[src/rtl/mux_scan_sequencer_pkg.sv]
// Shared types and sizes for the mux scan sequencer and its hold timer.
package mux_scan_sequencer_pkg;
    localparam int SEL_W = 3;
    localparam int N_IN  = 8;
    localparam int CNT_W = 4;

    typedef enum logic [1:0] {
        ST_IDLE = 2'b00,
        ST_SCAN = 2'b01,
        ST_DONE = 2'b10
    } state_t;

    function automatic logic [SEL_W-1:0] sel_step(input logic [SEL_W-1:0] sel, input logic down);
        return down ? sel - 1'b1 : sel + 1'b1;
    endfunction
endpackage

[src/rtl/mux_scan_timer.sv]
// Hold counter for one select code; sample_tick marks the edge on which y is sampled.
module mux_scan_timer
    import mux_scan_sequencer_pkg::*;
#(
    parameter int HOLD_CYC = 1
) (
    input  logic clk,
    input  logic rst_n,
    input  logic clr,
    input  logic en,
    output logic sample_tick
);
    localparam logic [CNT_W-1:0] LAST = CNT_W'(HOLD_CYC - 1);

    logic [CNT_W-1:0] hold_cnt;

    assign sample_tick = en && (hold_cnt == LAST);

    always_ff @(posedge clk or negedge rst_n) begin
        if (!rst_n)
            hold_cnt <= '0;
        else if (clr || sample_tick)
            hold_cnt <= '0;
        else if (en)
            hold_cnt <= hold_cnt + 1'b1;
    end
endmodule

[src/rtl/mux_scan_sequencer.sv]
// Drives an 8:1 mux with a latched word, walks the selects, and serialises and
// re-checks the returned samples.
module mux_scan_sequencer
    import mux_scan_sequencer_pkg::*;
#(
    parameter int HOLD_CYC  = 1,
    parameter bit MSB_FIRST = 1'b0
) (
    input  logic       clk,
    input  logic       rst_n,
    input  logic       start,
    input  logic       abort,
    input  logic [7:0] data_in,
    input  logic       y,
    output logic       i0, i1, i2, i3, i4, i5, i6, i7,
    output logic       s0, s1, s2,
    output logic       busy,
    output logic       ser_out,
    output logic       ser_valid,
    output logic [7:0] rx_data,
    output logic       done,
    output logic       match
);
    localparam logic [SEL_W-1:0] SEL_FIRST = MSB_FIRST ? SEL_W'(N_IN - 1) : '0;
    localparam logic [SEL_W-1:0] SEL_LAST  = MSB_FIRST ? '0 : SEL_W'(N_IN - 1);

    state_t            state;
    logic [N_IN-1:0]   word_q, cap_q, cap_nxt;
    logic [SEL_W-1:0]  sel_q;
    logic              accept, scan_abort, tick;

    assign accept     = (state == ST_IDLE) && start && !abort;
    assign scan_abort = (state != ST_IDLE) && abort;

    mux_scan_timer #(.HOLD_CYC(HOLD_CYC)) u_timer (
        .clk         (clk),
        .rst_n       (rst_n),
        .clr         (accept || scan_abort),
        .en          (state == ST_SCAN),
        .sample_tick (tick)
    );

    // Includes the bit being sampled now, so rx_data/match land with the last ser_valid.
    always_comb begin
        cap_nxt        = cap_q;
        cap_nxt[sel_q] = y;
    end

    always_ff @(posedge clk or negedge rst_n) begin
        if (!rst_n) begin
            state     <= ST_IDLE;
            word_q    <= '0;
            cap_q     <= '0;
            sel_q     <= '0;
            busy      <= 1'b0;
            ser_out   <= 1'b0;
            ser_valid <= 1'b0;
            rx_data   <= '0;
            done      <= 1'b0;
            match     <= 1'b0;
        end else begin
            ser_valid <= 1'b0;
            done      <= 1'b0;
            if (scan_abort) begin
                state <= ST_IDLE;
                busy  <= 1'b0;
                sel_q <= '0;
            end else begin
                case (state)
                    ST_IDLE: if (accept) begin
                        word_q <= data_in;
                        cap_q  <= '0;
                        sel_q  <= SEL_FIRST;
                        busy   <= 1'b1;
                        state  <= ST_SCAN;
                    end
                    ST_SCAN: if (tick) begin
                        cap_q     <= cap_nxt;
                        ser_out   <= y;
                        ser_valid <= 1'b1;
                        if (sel_q == SEL_LAST) begin
                            state   <= ST_DONE;
                            done    <= 1'b1;
                            rx_data <= cap_nxt;
                            match   <= (cap_nxt == word_q);
                        end else begin
                            sel_q <= sel_step(sel_q, MSB_FIRST);
                        end
                    end
                    ST_DONE: begin
                        state <= ST_IDLE;
                        busy  <= 1'b0;
                    end
                    default: state <= ST_IDLE;
                endcase
            end
        end
    end

    assign {i7, i6, i5, i4, i3, i2, i1, i0} = word_q;
    assign {s2, s1, s0} = sel_q;
endmodule

[config.mk]
export PLATFORM = asap7
export DESIGN_NAME = mux_scan_sequencer
export DESIGN_NICKNAME = d
export VERILOG_FILES = /design/src/rtl/mux_scan_sequencer_pkg.sv /design/src/rtl/mux_scan_timer.sv /design/src/rtl/mux_scan_sequencer.sv
export SDC_FILE = /design/constraint.sdc
export NUM_CORES = 1
export LEC_CHECK = 0
export BUFFER_PORTS_ARGS = -buffer_cell BUFx2_ASAP7_75t_R
export CORE_MARGIN = 1.5
export CORE_UTILIZATION = 30
export CORNER = WC
export DETAILED_ROUTE_END_ITERATION = 10
export MAX_ROUTING_LAYER = M5
export PLACE_DENSITY_LB_ADDON = 0.2
export SLEW_MARGIN = 20
export SYNTH_ARGS = -nofsm -noshare
export SYNTH_HDL_FRONTEND = slang
export SYNTH_SLANG_ARGS = --single-unit
[constraint.sdc]
# times in ps, capacitances in fF
create_clock -name clk -period 491 [get_ports clk]
set_clock_uncertainty 5 [all_clocks]
set_input_delay 98.2 -clock clk [delete_from_list [all_inputs] [get_ports clk]]
set_output_delay 98.2 -clock clk [all_outputs]
set_load 10 [all_outputs]
**After elaboration in Yosys (flattened, before gate mapping)**

Cells that the tools add are included.

- Equal/unequal tests: 10
- Add/subtract/negate cells: 2
- $lt $le $gt $ge: 2
- Reductions and logical operators: 22
- Multiplexer cells: 28
- Bitwise gates (word level): 1

Operator list:

| operator | number |
|---|---|
| 2-to-1 mux 8 bit | 2 |
| one-hot mux 8 bit (2 select lines) | 1 |
| 2-to-1 mux 3 bit | 4 |
| != test 3 bit (second input constant) | 4 |
| AND reduction 4 bit | 3 |
| 2-to-1 mux 1 bit | 10 |
| AND reduction 3 bit | 3 |
| bitwise mux 8 bit | 1 |
| equality test 8 bit | 1 |
| 2-to-1 mux 2 bit | 4 |
| 2-to-1 mux 4 bit | 2 |
| one-hot mux 3 bit (2 select lines) | 1 |
| nonzero test 2 bit | 3 |
| nonzero test 3 bit | 2 |
| logical AND 1 bit | 5 |
| adder 4 x 1 -> 4 bit (second input constant) | 1 |
| zero test 4 bit | 1 |
| less-than comparator 3 x 4 -> 1 bit (second input constant) | 1 |
| != test 2 bit (second input constant) | 2 |
| one-hot mux 2 bit (2 select lines) | 1 |
| adder 3 x 1 -> 3 bit (second input constant) | 1 |
| demux 1 bit (select 3 bit) | 1 |
| equality test 3 bit (second input constant) | 1 |
| >= comparator 3 x 1 -> 1 bit (second input constant) | 1 |
| 8 further kinds | 9 |

- Bits in registers: 38
- Input port bits: 13
- Word-level logic and storage cells: 76

**Logic depth before layout (Yosys ltp)**

Gate-level depths: netlist (run 1).

- Depth after elaboration: 7
- Gate-level depth with buffers: 8
- Gate-level depth less buffers: 8

**By module**

From an unflattened synthesis (run 1), not the netlist that was laid out.

- Cell total of the unflattened synthesis: 219
- Area, all modules: 30.283 um2

Modules (own cells, without submodules):

| module | sequential area each (um2) | area each (um2) | cells each | instances |
|---|---|---|---|---|
| mux_scan_sequencer | 12.889 | 26.929 | 196 | 1 |
| mux_scan_timer | 1.516 | 3.353 | 23 | 1 |

**Worst setup path after synthesis (run 1)**

OpenSTA, ideal clock, no wires.

- Path type: register to register
- Start point: reg word_q[7]
- End point: reg match
- Buffers on the path: 1
- Data required time: 453.0 ps
- Cell stages (with the launch flop): 7
- Arrival: 437.7 ps
- Setup slack: 15.2 ps
- Path through: DFFASRHQNx1 -> INVx1 -> OA31x2 -> AND5x1 -> AND4x1 -> AO32x1 -> BUFx3

- Longest elaborated chain between the ends: 1

RTL lines:

| item | RTL line | RTL |
|---|---|---|
| from (decl) | mux_scan_sequencer.sv:28 | `logic [N_IN-1:0] word_q, cap_q, cap_nxt;` |
| from (signal assigned) | mux_scan_sequencer.sv:71 | `word_q <= data_in;` |
| equality test 8 bit | mux_scan_sequencer.sv:85 | `match <= (cap_nxt == word_q);` |
| to (signal assigned) | mux_scan_sequencer.sv:85 |  |
| to (decl) | mux_scan_sequencer.sv:22 | `output logic match` |

Every way passes these cells.
A chain may end at the register's enable or synchronous reset.

**Worst setup path after layout (run 1)**

- Start point: reg sel_q[1]
- End point: out s1

RTL lines:

| item | RTL line | RTL |
|---|---|---|
| from (decl) | mux_scan_sequencer.sv:29 | `logic [SEL_W-1:0] sel_q;` |
| from (signal assigned) | mux_scan_sequencer.sv:87 | `sel_q <= sel_step(sel_q, MSB_FIRST);` |
| to (decl) | mux_scan_sequencer.sv:16 | `output logic s0, s1, s2,` |

No word-level cell between the ends.

==> results.txt, run 1 <==
Reg2reg setup slack - 61 ps
Starting density of the core - 0.311
Peak Freq - 2.10 GHz
Pre-CTS setup slack - 56.1 ps
Ys Warns - 1
Register area share after synthesis - 0.449
Antenna diodes - 0
Die X - 13.3 um
Die ar. - 178 um2
Clock buffer depth - 2
Port-buffer cells - 36
GP Congestion - 0.584
Worst path arrival time - 374 ps
Reg2reg start - sel_q[0]
1st-pass router iterations - 3
Synth Flop Type - DFFASRHQNx1
CP dominant cell by count - BUFx2
Initial DRC count - 65
CTS Buf Count - 5
Core area - 103 um2
Multi-input logic area - 14.1 um2
Area post-placement - 37.5 um2
H-tree depth - 2
Reg area - 14.4 um2
Ranking of synthesized cells by area - DFFASRHQNx1, AO21x1, OA21x2
Detailed-placement wirelength estimate - 521 um
Post-CTS Resized - 0
Leak Pwr - 0.354 uW
Setup TNS - 0 ps
Most common cell in the netlist - DFFASRHQNx1
Total gr overflow - 0
Final hold vios - 0
DRC Markers - 0
Boundary Pins - 37
CP max stage cell - DFFASRHQNx1
Critical path fanouts, max - 8
Top cell type's share of synthesized area - 0.449
Root Buffer - BUFx2
Crit path largest cell delay - 126 ps
Tot GR Track Use - 0.0607
Relative slew slack - 0.439
Row count - 37
Post-synthesis cell count - 225
PD cells - 7930 nW/um2
Design area - 38.3 um2
Drt wl/cell - 1.80 um
Max cap viols - 0
RSZ-0062 raised after global routing - no
Vias in the first global route - 2032
CTS tree - built
Required time worst endpoint - 388 ps
Critical path type - register to output port
HP Class - primary input to async pin
Tcrit/Tclk final - 0.971
Seq cells post-synth - 38
CP endpoint kind - output port
Post-CTS Hold Fix Bufs - 0
Pin count of the biggest net entering global routing - 27
Area Growth Syn to Fin - 19.7%
Share of cells above drive strength 1 - 0.318
R2R Path End - match
Routed WL - 671 um
Post-synth top cells - DFFASRHQNx1, INVx1, AO21x1
Routed Antenna Nets - 0
Status - finished clean
Placed instance count - 365
Clock Pin Slew Worst Setup and Hold Paths - 53 ps
Cell breakdown of the critical path - BUFx2 > INVx2 > BUFx2
CP endpoint - s1
Synth unique cells - 38
Via/cell ratio - 6.09
Final min period - 477 ps
Fin. max-slew vios - 0
Crit path launch type - register
Cell Count, Final, Fillers Out - 373
Worst Reg2Reg Path Length in Cells - 6
First-pass GRT wire length - 1060 um
Post-CTS setup buffer count - 0
Asr flop ratio synth - 1.00
Worst skew pair latency - 78 ps
CTS Sinks - 38
Yosys top cell by area - DFFASRHQNx1
Worst vdd ir - 2.60 mV
Fillers - 555
Mapped Area - 32.0 um2
Setup crit start - sel_q[1]
Vias - 2271
Least-Margin Pin Slew - 180 ps
Die H - 13.3 um
Syn Area/Cell - 0.142 um2
Setup violators final - 0
Post-route worst setup slack - 14.1 ps
Final nets - 311
-- registers in the layout (all words and copies together), names as in the netlist, 2 cells and up --
name and flops:
cap_q 8, rx_data 8, word_q 8, u_timer.hold_cnt 4
sel_q 3, state 2
-- cell families after synthesis --
kind of cell | synth area share
flip-flops | 0.449
buffers and inverters | 0.110
AND/OR/NAND/NOR | 0.198
AO/OA/AOI/OAI | 0.221
XOR/XNOR | 0.0200
other | 0.00136
-- worst max-delay path: cells and delay by family, from the launching register on --
family / cells / cell delay, ps
buf+inv: 3 / 167
flops: 1 / 126
-- how the worst min path moves through the flow --
stage	from	endpoint	slack [ps]	depth (start not counted)
floorplan	rst_n	busy	65	0
global route	data_in[3]	word_q[3]	28	2
global placement	rx_data[3]	rx_data[3]	81	1
finish	rst_n	rx_data[4]	34	1
detailed placement	rx_data[3]	rx_data[3]	81	1
CTS	data_in[3]	word_q[3]	32	2
-- where the power goes --
group          switching (uW)  internal [uW]  total [uW]
Sequential               14.4           76.7        91.1
Clock                    23.1           24.2        47.3
Combinational             108           57.5         165
Total                     145            158         304
-- cells in the final DEF (no fill, tap or decap), types with 4 or more instances in the layout --
| master | Yosys | final |
|---|---|---|
| NAND2x1 | 15 | 15 |
| AO32x1 | 6 | 6 |
| AND4x1 | 4 | 4 |
| OA21x2 | 13 | 13 |
| OR3x1 | 5 | 5 |
| OAI22x1 | 4 | 4 |
| AND2x2 | 5 | 5 |
| AND3x1 | 10 | 10 |
| NOR2x1 | 12 | 12 |
| BUFx2 | 9 | 50 |
| DFFASRHQNx1 | 38 | 38 |
| OAI21x1 | 8 | 8 |
| INVx2 | 5 | 5 |
| AO21x1 | 18 | 18 |
| INVx1 | 30 | 30 |
| OR5x1 | 5 | 5 |
| TIEHIx1 | 1 | 38 |
-- layout make-up --
class                      count  area share
timing repair buffer          48      0.0924
sequential                    38       0.376
inverter                      35      0.0418
tie                           38      0.0433
multi-input combinational    132       0.367
tap                           74      0.0563
clock buffer                   8      0.0232
-- per-stage QoR --
step / hold slack (ps) / util / total power [uW]
floorplan: 65.0 / - / 238
global placement: 80.6 / 0.364 / 259
detailed placement: 81.4 / 0.364 / 259
CTS: 31.8 / 0.372 / 306
global route: 28.2 / 0.372 / 316
finish: 33.9 / 0.372 / 304
-- per-layer routing --
| metal | up-vias | wire [um] | track usage |
|---|---|---|---|
| M7 | - | 0 | - |
| M6 | 0 | 0 | - |
| M2 | 1266 | 327 | 0.122 |
| M3 | 122 | 289 | 0.0814 |
| M4 | 13 | 44 | 0.0151 |
| M5 | 0 | 10 | 0.00957 |
| M1 | 870 | - | - |
Note: power is estimated with default switching activity, not from simulation.
==> run 2, diff against run 1 <==
- CORE_ASPECT_RATIO: default -> 1.2
==> run 2 against run 1 <==
Highest routed layer unchanged. Worst setup slack better by 10 ps. Register-to-register slack better by 5 ps. Hold slack worse by 25 ps. Largest power group unchanged. Power is 1.2% higher. Critical endpoint is now s2. Core utilization is 0.14 points higher.
==> results.txt, run 2 (synthesis results as in run 1) <==
Root Buffer - BUFx4
Most common cell after layout, fill and taps aside - BUFx2
Row count - 41 (+11%)
First-pass GRT wire length - 1060 um (+0.19%)
HP Class - primary input to async pin
Starting density of the core - 0.308 (-0.00292)
Highest-count cells in the layout ignoring fill and taps - BUFx2, DFFASRHQNx1, TIEHIx1
Initial DRC count - 35 (-46%)
CTS tree - built
Worst path arrival time - 363 ps (-10 ps)
Vias - 2266 (-0.22%)
Area Growth Syn to Fin - 21.2%
Crit path launch type - register
Antenna diodes - 0 (unchanged)
Routed Antenna Nets - 0 (unchanged)
Leak Pwr - 0.361 uW (+2.0%)
Share of cells above drive strength 1 - 0.315 (-0.00229)
Die H - 14.3 um (+7.4%)
Crit path largest cell delay - 107 ps (-20 ps)
Status - finished clean
CP top delay family - buffers and inverters
Fillers - 548 (-1.3%)
CTS Buf Count - 5 (unchanged)
Vias in the first global route - 2118 (+4.2%)
Drt wl/cell - 1.76 um (-2.4%)
Top Registers - cap_q: 8 flops, rx_data: 8 flops, word_q: 8 flops
Via/cell ratio - 5.96 (-2.1%)
Die X - 12.4 um (-6.8%)
PD cells - 7920 nW/um2 (-0.10%)
Peak Freq - 2.14 GHz (+2.2%)
Final min period - 467 ps (-10.4 ps)
CP max stage cell - DFFASRHQNx1
Clock Pin Slew Worst Setup and Hold Paths - 34 ps (-19 ps)
Critical path fanouts, max - 17 (+9)
Setup violators final - 0 (unchanged)
Routed WL - 667 um (-0.60%)
Final hold vios - 0 (unchanged)
Clock buffer depth - 2 (unchanged)
Max cap viols - 0 (unchanged)
Final design utilization - 0.374 (+0.00141)
H-tree depth - 2 (unchanged)
Detailed-placement wirelength estimate - 524 um (+0.75%)
Total gr overflow - 0 (unchanged)
Worst vdd ir - 2.58 mV (-0.95%)
Boundary Pins - 37 (unchanged)
DRC Markers - 0 (unchanged)
Relative slew slack - 0.616 (+0.178)
GP Congestion - 0.564 (-3.5%)
Die ar. - 178 um2 (+0.14%)
CP endpoint kind - output port
Final nets - 310 (-0.32%)
Least-Margin Pin Slew - 123 ps (-56.8 ps)
1st-pass router iterations - 2 (-1)
Fin. max-slew vios - 0 (unchanged)
Pin count of the biggest net entering global routing - 19 (-30%)
Required time worst endpoint - 388 ps (about the same)
Tcrit/Tclk final - 0.950 (-0.0211)
Core area - 104 um2 (+0.95%)
Port-buffer cells - 36 (unchanged)
Critical path type - register to output port
Post-CTS setup buffer count - 0 (unchanged)
Worst skew pair latency - 80 ps (+2 ps)
Post-CTS Hold Fix Bufs - 0 (unchanged)
Post-CTS Resized - 0 (unchanged)
RSZ-0062 raised after global routing - no
Tot GR Track Use - 0.0610 (+0.000387)
Cell breakdown of the critical path - BUFx3 > INVx2 > BUFx2
Setup TNS - 0 ps (unchanged)
CTS Sinks - 38 (unchanged)
Buf/Inv on CP - 3 (unchanged)
[run 2: cell type report]
class                      instances  area, um2  share of cell area
tie                               38       1.66              0.0428
sequential                        38       14.4               0.371
inverter                          35       1.60              0.0413
clock buffer                       8      0.962              0.0248
tap                               82       2.39              0.0615
timing repair buffer              47       3.75              0.0964
multi-input combinational        132       14.1               0.362
[run 2: worst register-to-register path: cells and delay by family (launching register included)]
family | cells | stage delay (ps)
simple gates | 2 | 102
compound gates | 2 | 77
buf+inv | 2 | 108
flops | 1 | 107
[run 2: stage by stage]
stage                     cell area (um2)  hold slack, ps  std cells  setup slack (ps)  power (uW)
after floorplan                      33.7            65.0        262              15.2         238
after global placement               37.5            80.8        370              61.9         259
after detailed placement             37.9            80.7        372              57.3         260
after CTS                            38.9            9.21        380              28.0         311
after global routing                 38.9            6.52        380              15.5         321
final                                38.9            9.18        380              24.5         308
[run 2: worst paths after layout]
path	from	to	slack, ps	cells after the start
max	sel_q[2]	s2	24	3
min	rst_n	rx_data[7]	9	1
max reg2reg	sel_q[2]	match	66	6
min reg2reg	rx_data[1]	rx_data[1]	80	1
max in group asynchronous	rst_n	u_timer.hold_cnt[2]	386	2
min in group clk	data_in[4]	word_q[4]	40	2
[run 2: power breakdown]
| group | total, uW | internal (uW) | switching, uW | leakage (uW) |
|---|---|---|---|---|
| sequential | 90.4 | 77.0 | 13.3 | 0.0803 |
| combinational | 166 | 58.3 | 108 | 0.264 |
| clock | 50.9 | 27.9 | 23.0 | 0.0167 |
| total | 308 | 163 | 144 | 0.361 |
[run 2: layer usage]
layer / share of wire / up-vias / GRT usage / wire (um)
M7: 0 / - / - / 0
M1: - / 868 / - / -
M3: 0.48 / 91 / 0.0904 / 318
M2: 0.43 / 1285 / 0.111 / 290
M5: 0.040 / 0 / 0.0171 / 27
M4: 0.045 / 22 / 0.0103 / 30
M6: 0 / 0 / - / 0
==> run 3, diff against run 2 <==
- clock period: 491 -> 560 ps (I/O delays scaled with it)
==> run 3 against run 2 <==
Routed wire length decreased by 1.0%. Sequential cell count unchanged. Clock power decreased by 33%. Non-clock buffer count down 1. Via count shrank 1.2%. Worst setup slack gained 25 ps. Cell count decreased by 0.53%. Combinational power shrank 13%. Critical path type unchanged. Critical endpoint is now s0. Largest power group unchanged.
==> results.txt, run 3 (synthesis results as in run 1) <==
Critical path fanouts, max - 12 (-5)
Worst vdd ir - 2.40 mV (-7.0%)
Pre-CTS setup slack - 92.0 ps (+34.8 ps)
CP max stage cell - DFFASRHQNx1
Tcrit/Tclk final - 0.911
Relative slew slack - 0.628 (+0.0116)
Post-CTS Resized - 0 (unchanged)
Most common cell after layout, fill and taps aside - BUFx2
Port-buffer cells - 36 (unchanged)
Worst skew pair latency - 79 ps (about the same)
CTS tree - built
Hold WS - 24.2 ps (+15.0 ps)
Die ar. - 178 um2 (unchanged)
Core area - 104 um2 (unchanged)
Setup TNS - 0 ps (unchanged)
Routed WL - 660 um (-1.0%)
CTS Sinks - 38 (unchanged)
Die X - 12.4 um (unchanged)
Design area - 38.4 um2 (-1.1%)
Vias in the first global route - 2121 (+0.14%)
Max cap viols - 0 (unchanged)
Share of cells above drive strength 1 - 0.311 (-0.00463)
Starting density of the core - 0.308 (unchanged)
Required time worst endpoint - 443 ps (+55 ps)
Multi-input logic area - 14.1 um2 (unchanged)
Top Registers - cap_q: 8 flops, rx_data: 8 flops, word_q: 8 flops
Pin count of the biggest net entering global routing - 19 (unchanged)
Fin. max-slew vios - 0 (unchanged)
CP endpoint kind - output port
Status - finished clean
Reg area - 14.4 um2 (unchanged)
Buf/Inv on CP - 3 (unchanged)
Least-Margin Pin Slew - 119 ps (-3.72 ps)
Boundary Pins - 37 (unchanged)
Setup violators final - 0 (unchanged)
CP dominant cell by count - BUFx2
GP Congestion - 0.558 (-1.0%)
Setup crit start - sel_q[0]
Vias - 2239 (-1.2%)
Highest-count cells in the layout ignoring fill and taps - BUFx2, DFFASRHQNx1, TIEHIx1
Final design utilization - 0.369 (-0.00420)
Post-CTS Hold Fix Bufs - 0 (unchanged)
CP top delay family - buffers and inverters
Total gr overflow - 0 (unchanged)
1st-pass router iterations - 3 (+1)
Crit path launch type - register
Antenna diodes - 0 (unchanged)
Post-CTS setup buffer count - 0 (unchanged)
Via/cell ratio - 5.92 (-0.67%)
HP Class - primary input to async pin
Clock Pin Slew Worst Setup and Hold Paths - 32 ps (-2 ps)
RSZ-0062 raised after global routing - no
H-tree depth - 2 (unchanged)
PD cells - 6730 nW/um2 (-15%)
Post-route worst setup slack - 49.9 ps (+25.4 ps)
DRC Markers - 0 (unchanged)
Clock buffer depth - 2 (unchanged)
Area post-placement - 37.8 um2 (-0.35%)
Initial DRC count - 17 (-51%)
Final nets - 309 (-0.32%)
Worst path arrival time - 393 ps (+30 ps)
CTS Buf Count - 5 (unchanged)
Peak Freq - 1.96 GHz
Fillers - 564 (+2.9%)
Leak Pwr - 0.351 uW (-2.8%)
Area Growth Syn to Fin - 19.9%
Die H - 14.3 um (unchanged)
Row count - 41 (unchanged)
Tot GR Track Use - 0.0612 (+0.000169)
Cell breakdown of the critical path - BUFx2 > INVx2 > BUFx2
Root Buffer - BUFx4
Detailed-placement wirelength estimate - 516 um (-1.5%)
Final hold vios - 0 (unchanged)
Reg2reg start - sel_q[0]
Crit path largest cell delay - 138 ps (+31 ps)
First-pass GRT wire length - 1070 um (+0.85%)
Routed Antenna Nets - 0 (unchanged)
Critical path type - register to output port
Drt wl/cell - 1.75 um (-0.53%)
Final min period - 510 ps
[run 3: path summary, 6_finish.rpt]
check / endpoint / slack [ps] / cells after the start
max: s0 / 50 / 3
min: ser_out / 24 / 1
max reg2reg: match / 97 / 6
min reg2reg: rx_data[1] / 80 / 1
max in group asynchronous: u_timer.hold_cnt[0] / 446 / 2
min in group clk: word_q[3] / 54 / 2
[run 3: cell type report]
| cell class | count | share of cell area |
|---|---|---|
| repair buffers | 46 | 0.0941 |
| flip-flops and latches | 38 | 0.375 |
| well taps | 82 | 0.0622 |
| tie cells | 38 | 0.0433 |
| inverters | 35 | 0.0417 |
| clock buffers | 7 | 0.0171 |
| multi-input cells | 132 | 0.367 |
[run 3: report_power, final]
group	internal, uW	total [uW]	switching, uW
Clock	15.3	34.1	18.8
Sequential	67.6	80.6	13.0
Combinational	50.0	144	93.4
[run 3: metrics by stage]
stage / total power, uW / instances
2_1_floorplan: 209 / 262
3_3_place_gp: 225 / 369
3_5_place_dp: 226 / 371
4_1_cts: 261 / 378
5_1_grt: 269 / 378
6_report: 258 / 378
[run 3: layer usage]
| layer | global-route usage | wire length (um) |
|---|---|---|
| M7 | - | 0 |
| M6 | - | 0 |
| M5 | 0.0166 | 27 |
| M4 | 0.0109 | 36 |
| M3 | 0.0899 | 315 |
| M2 | 0.112 | 281 |
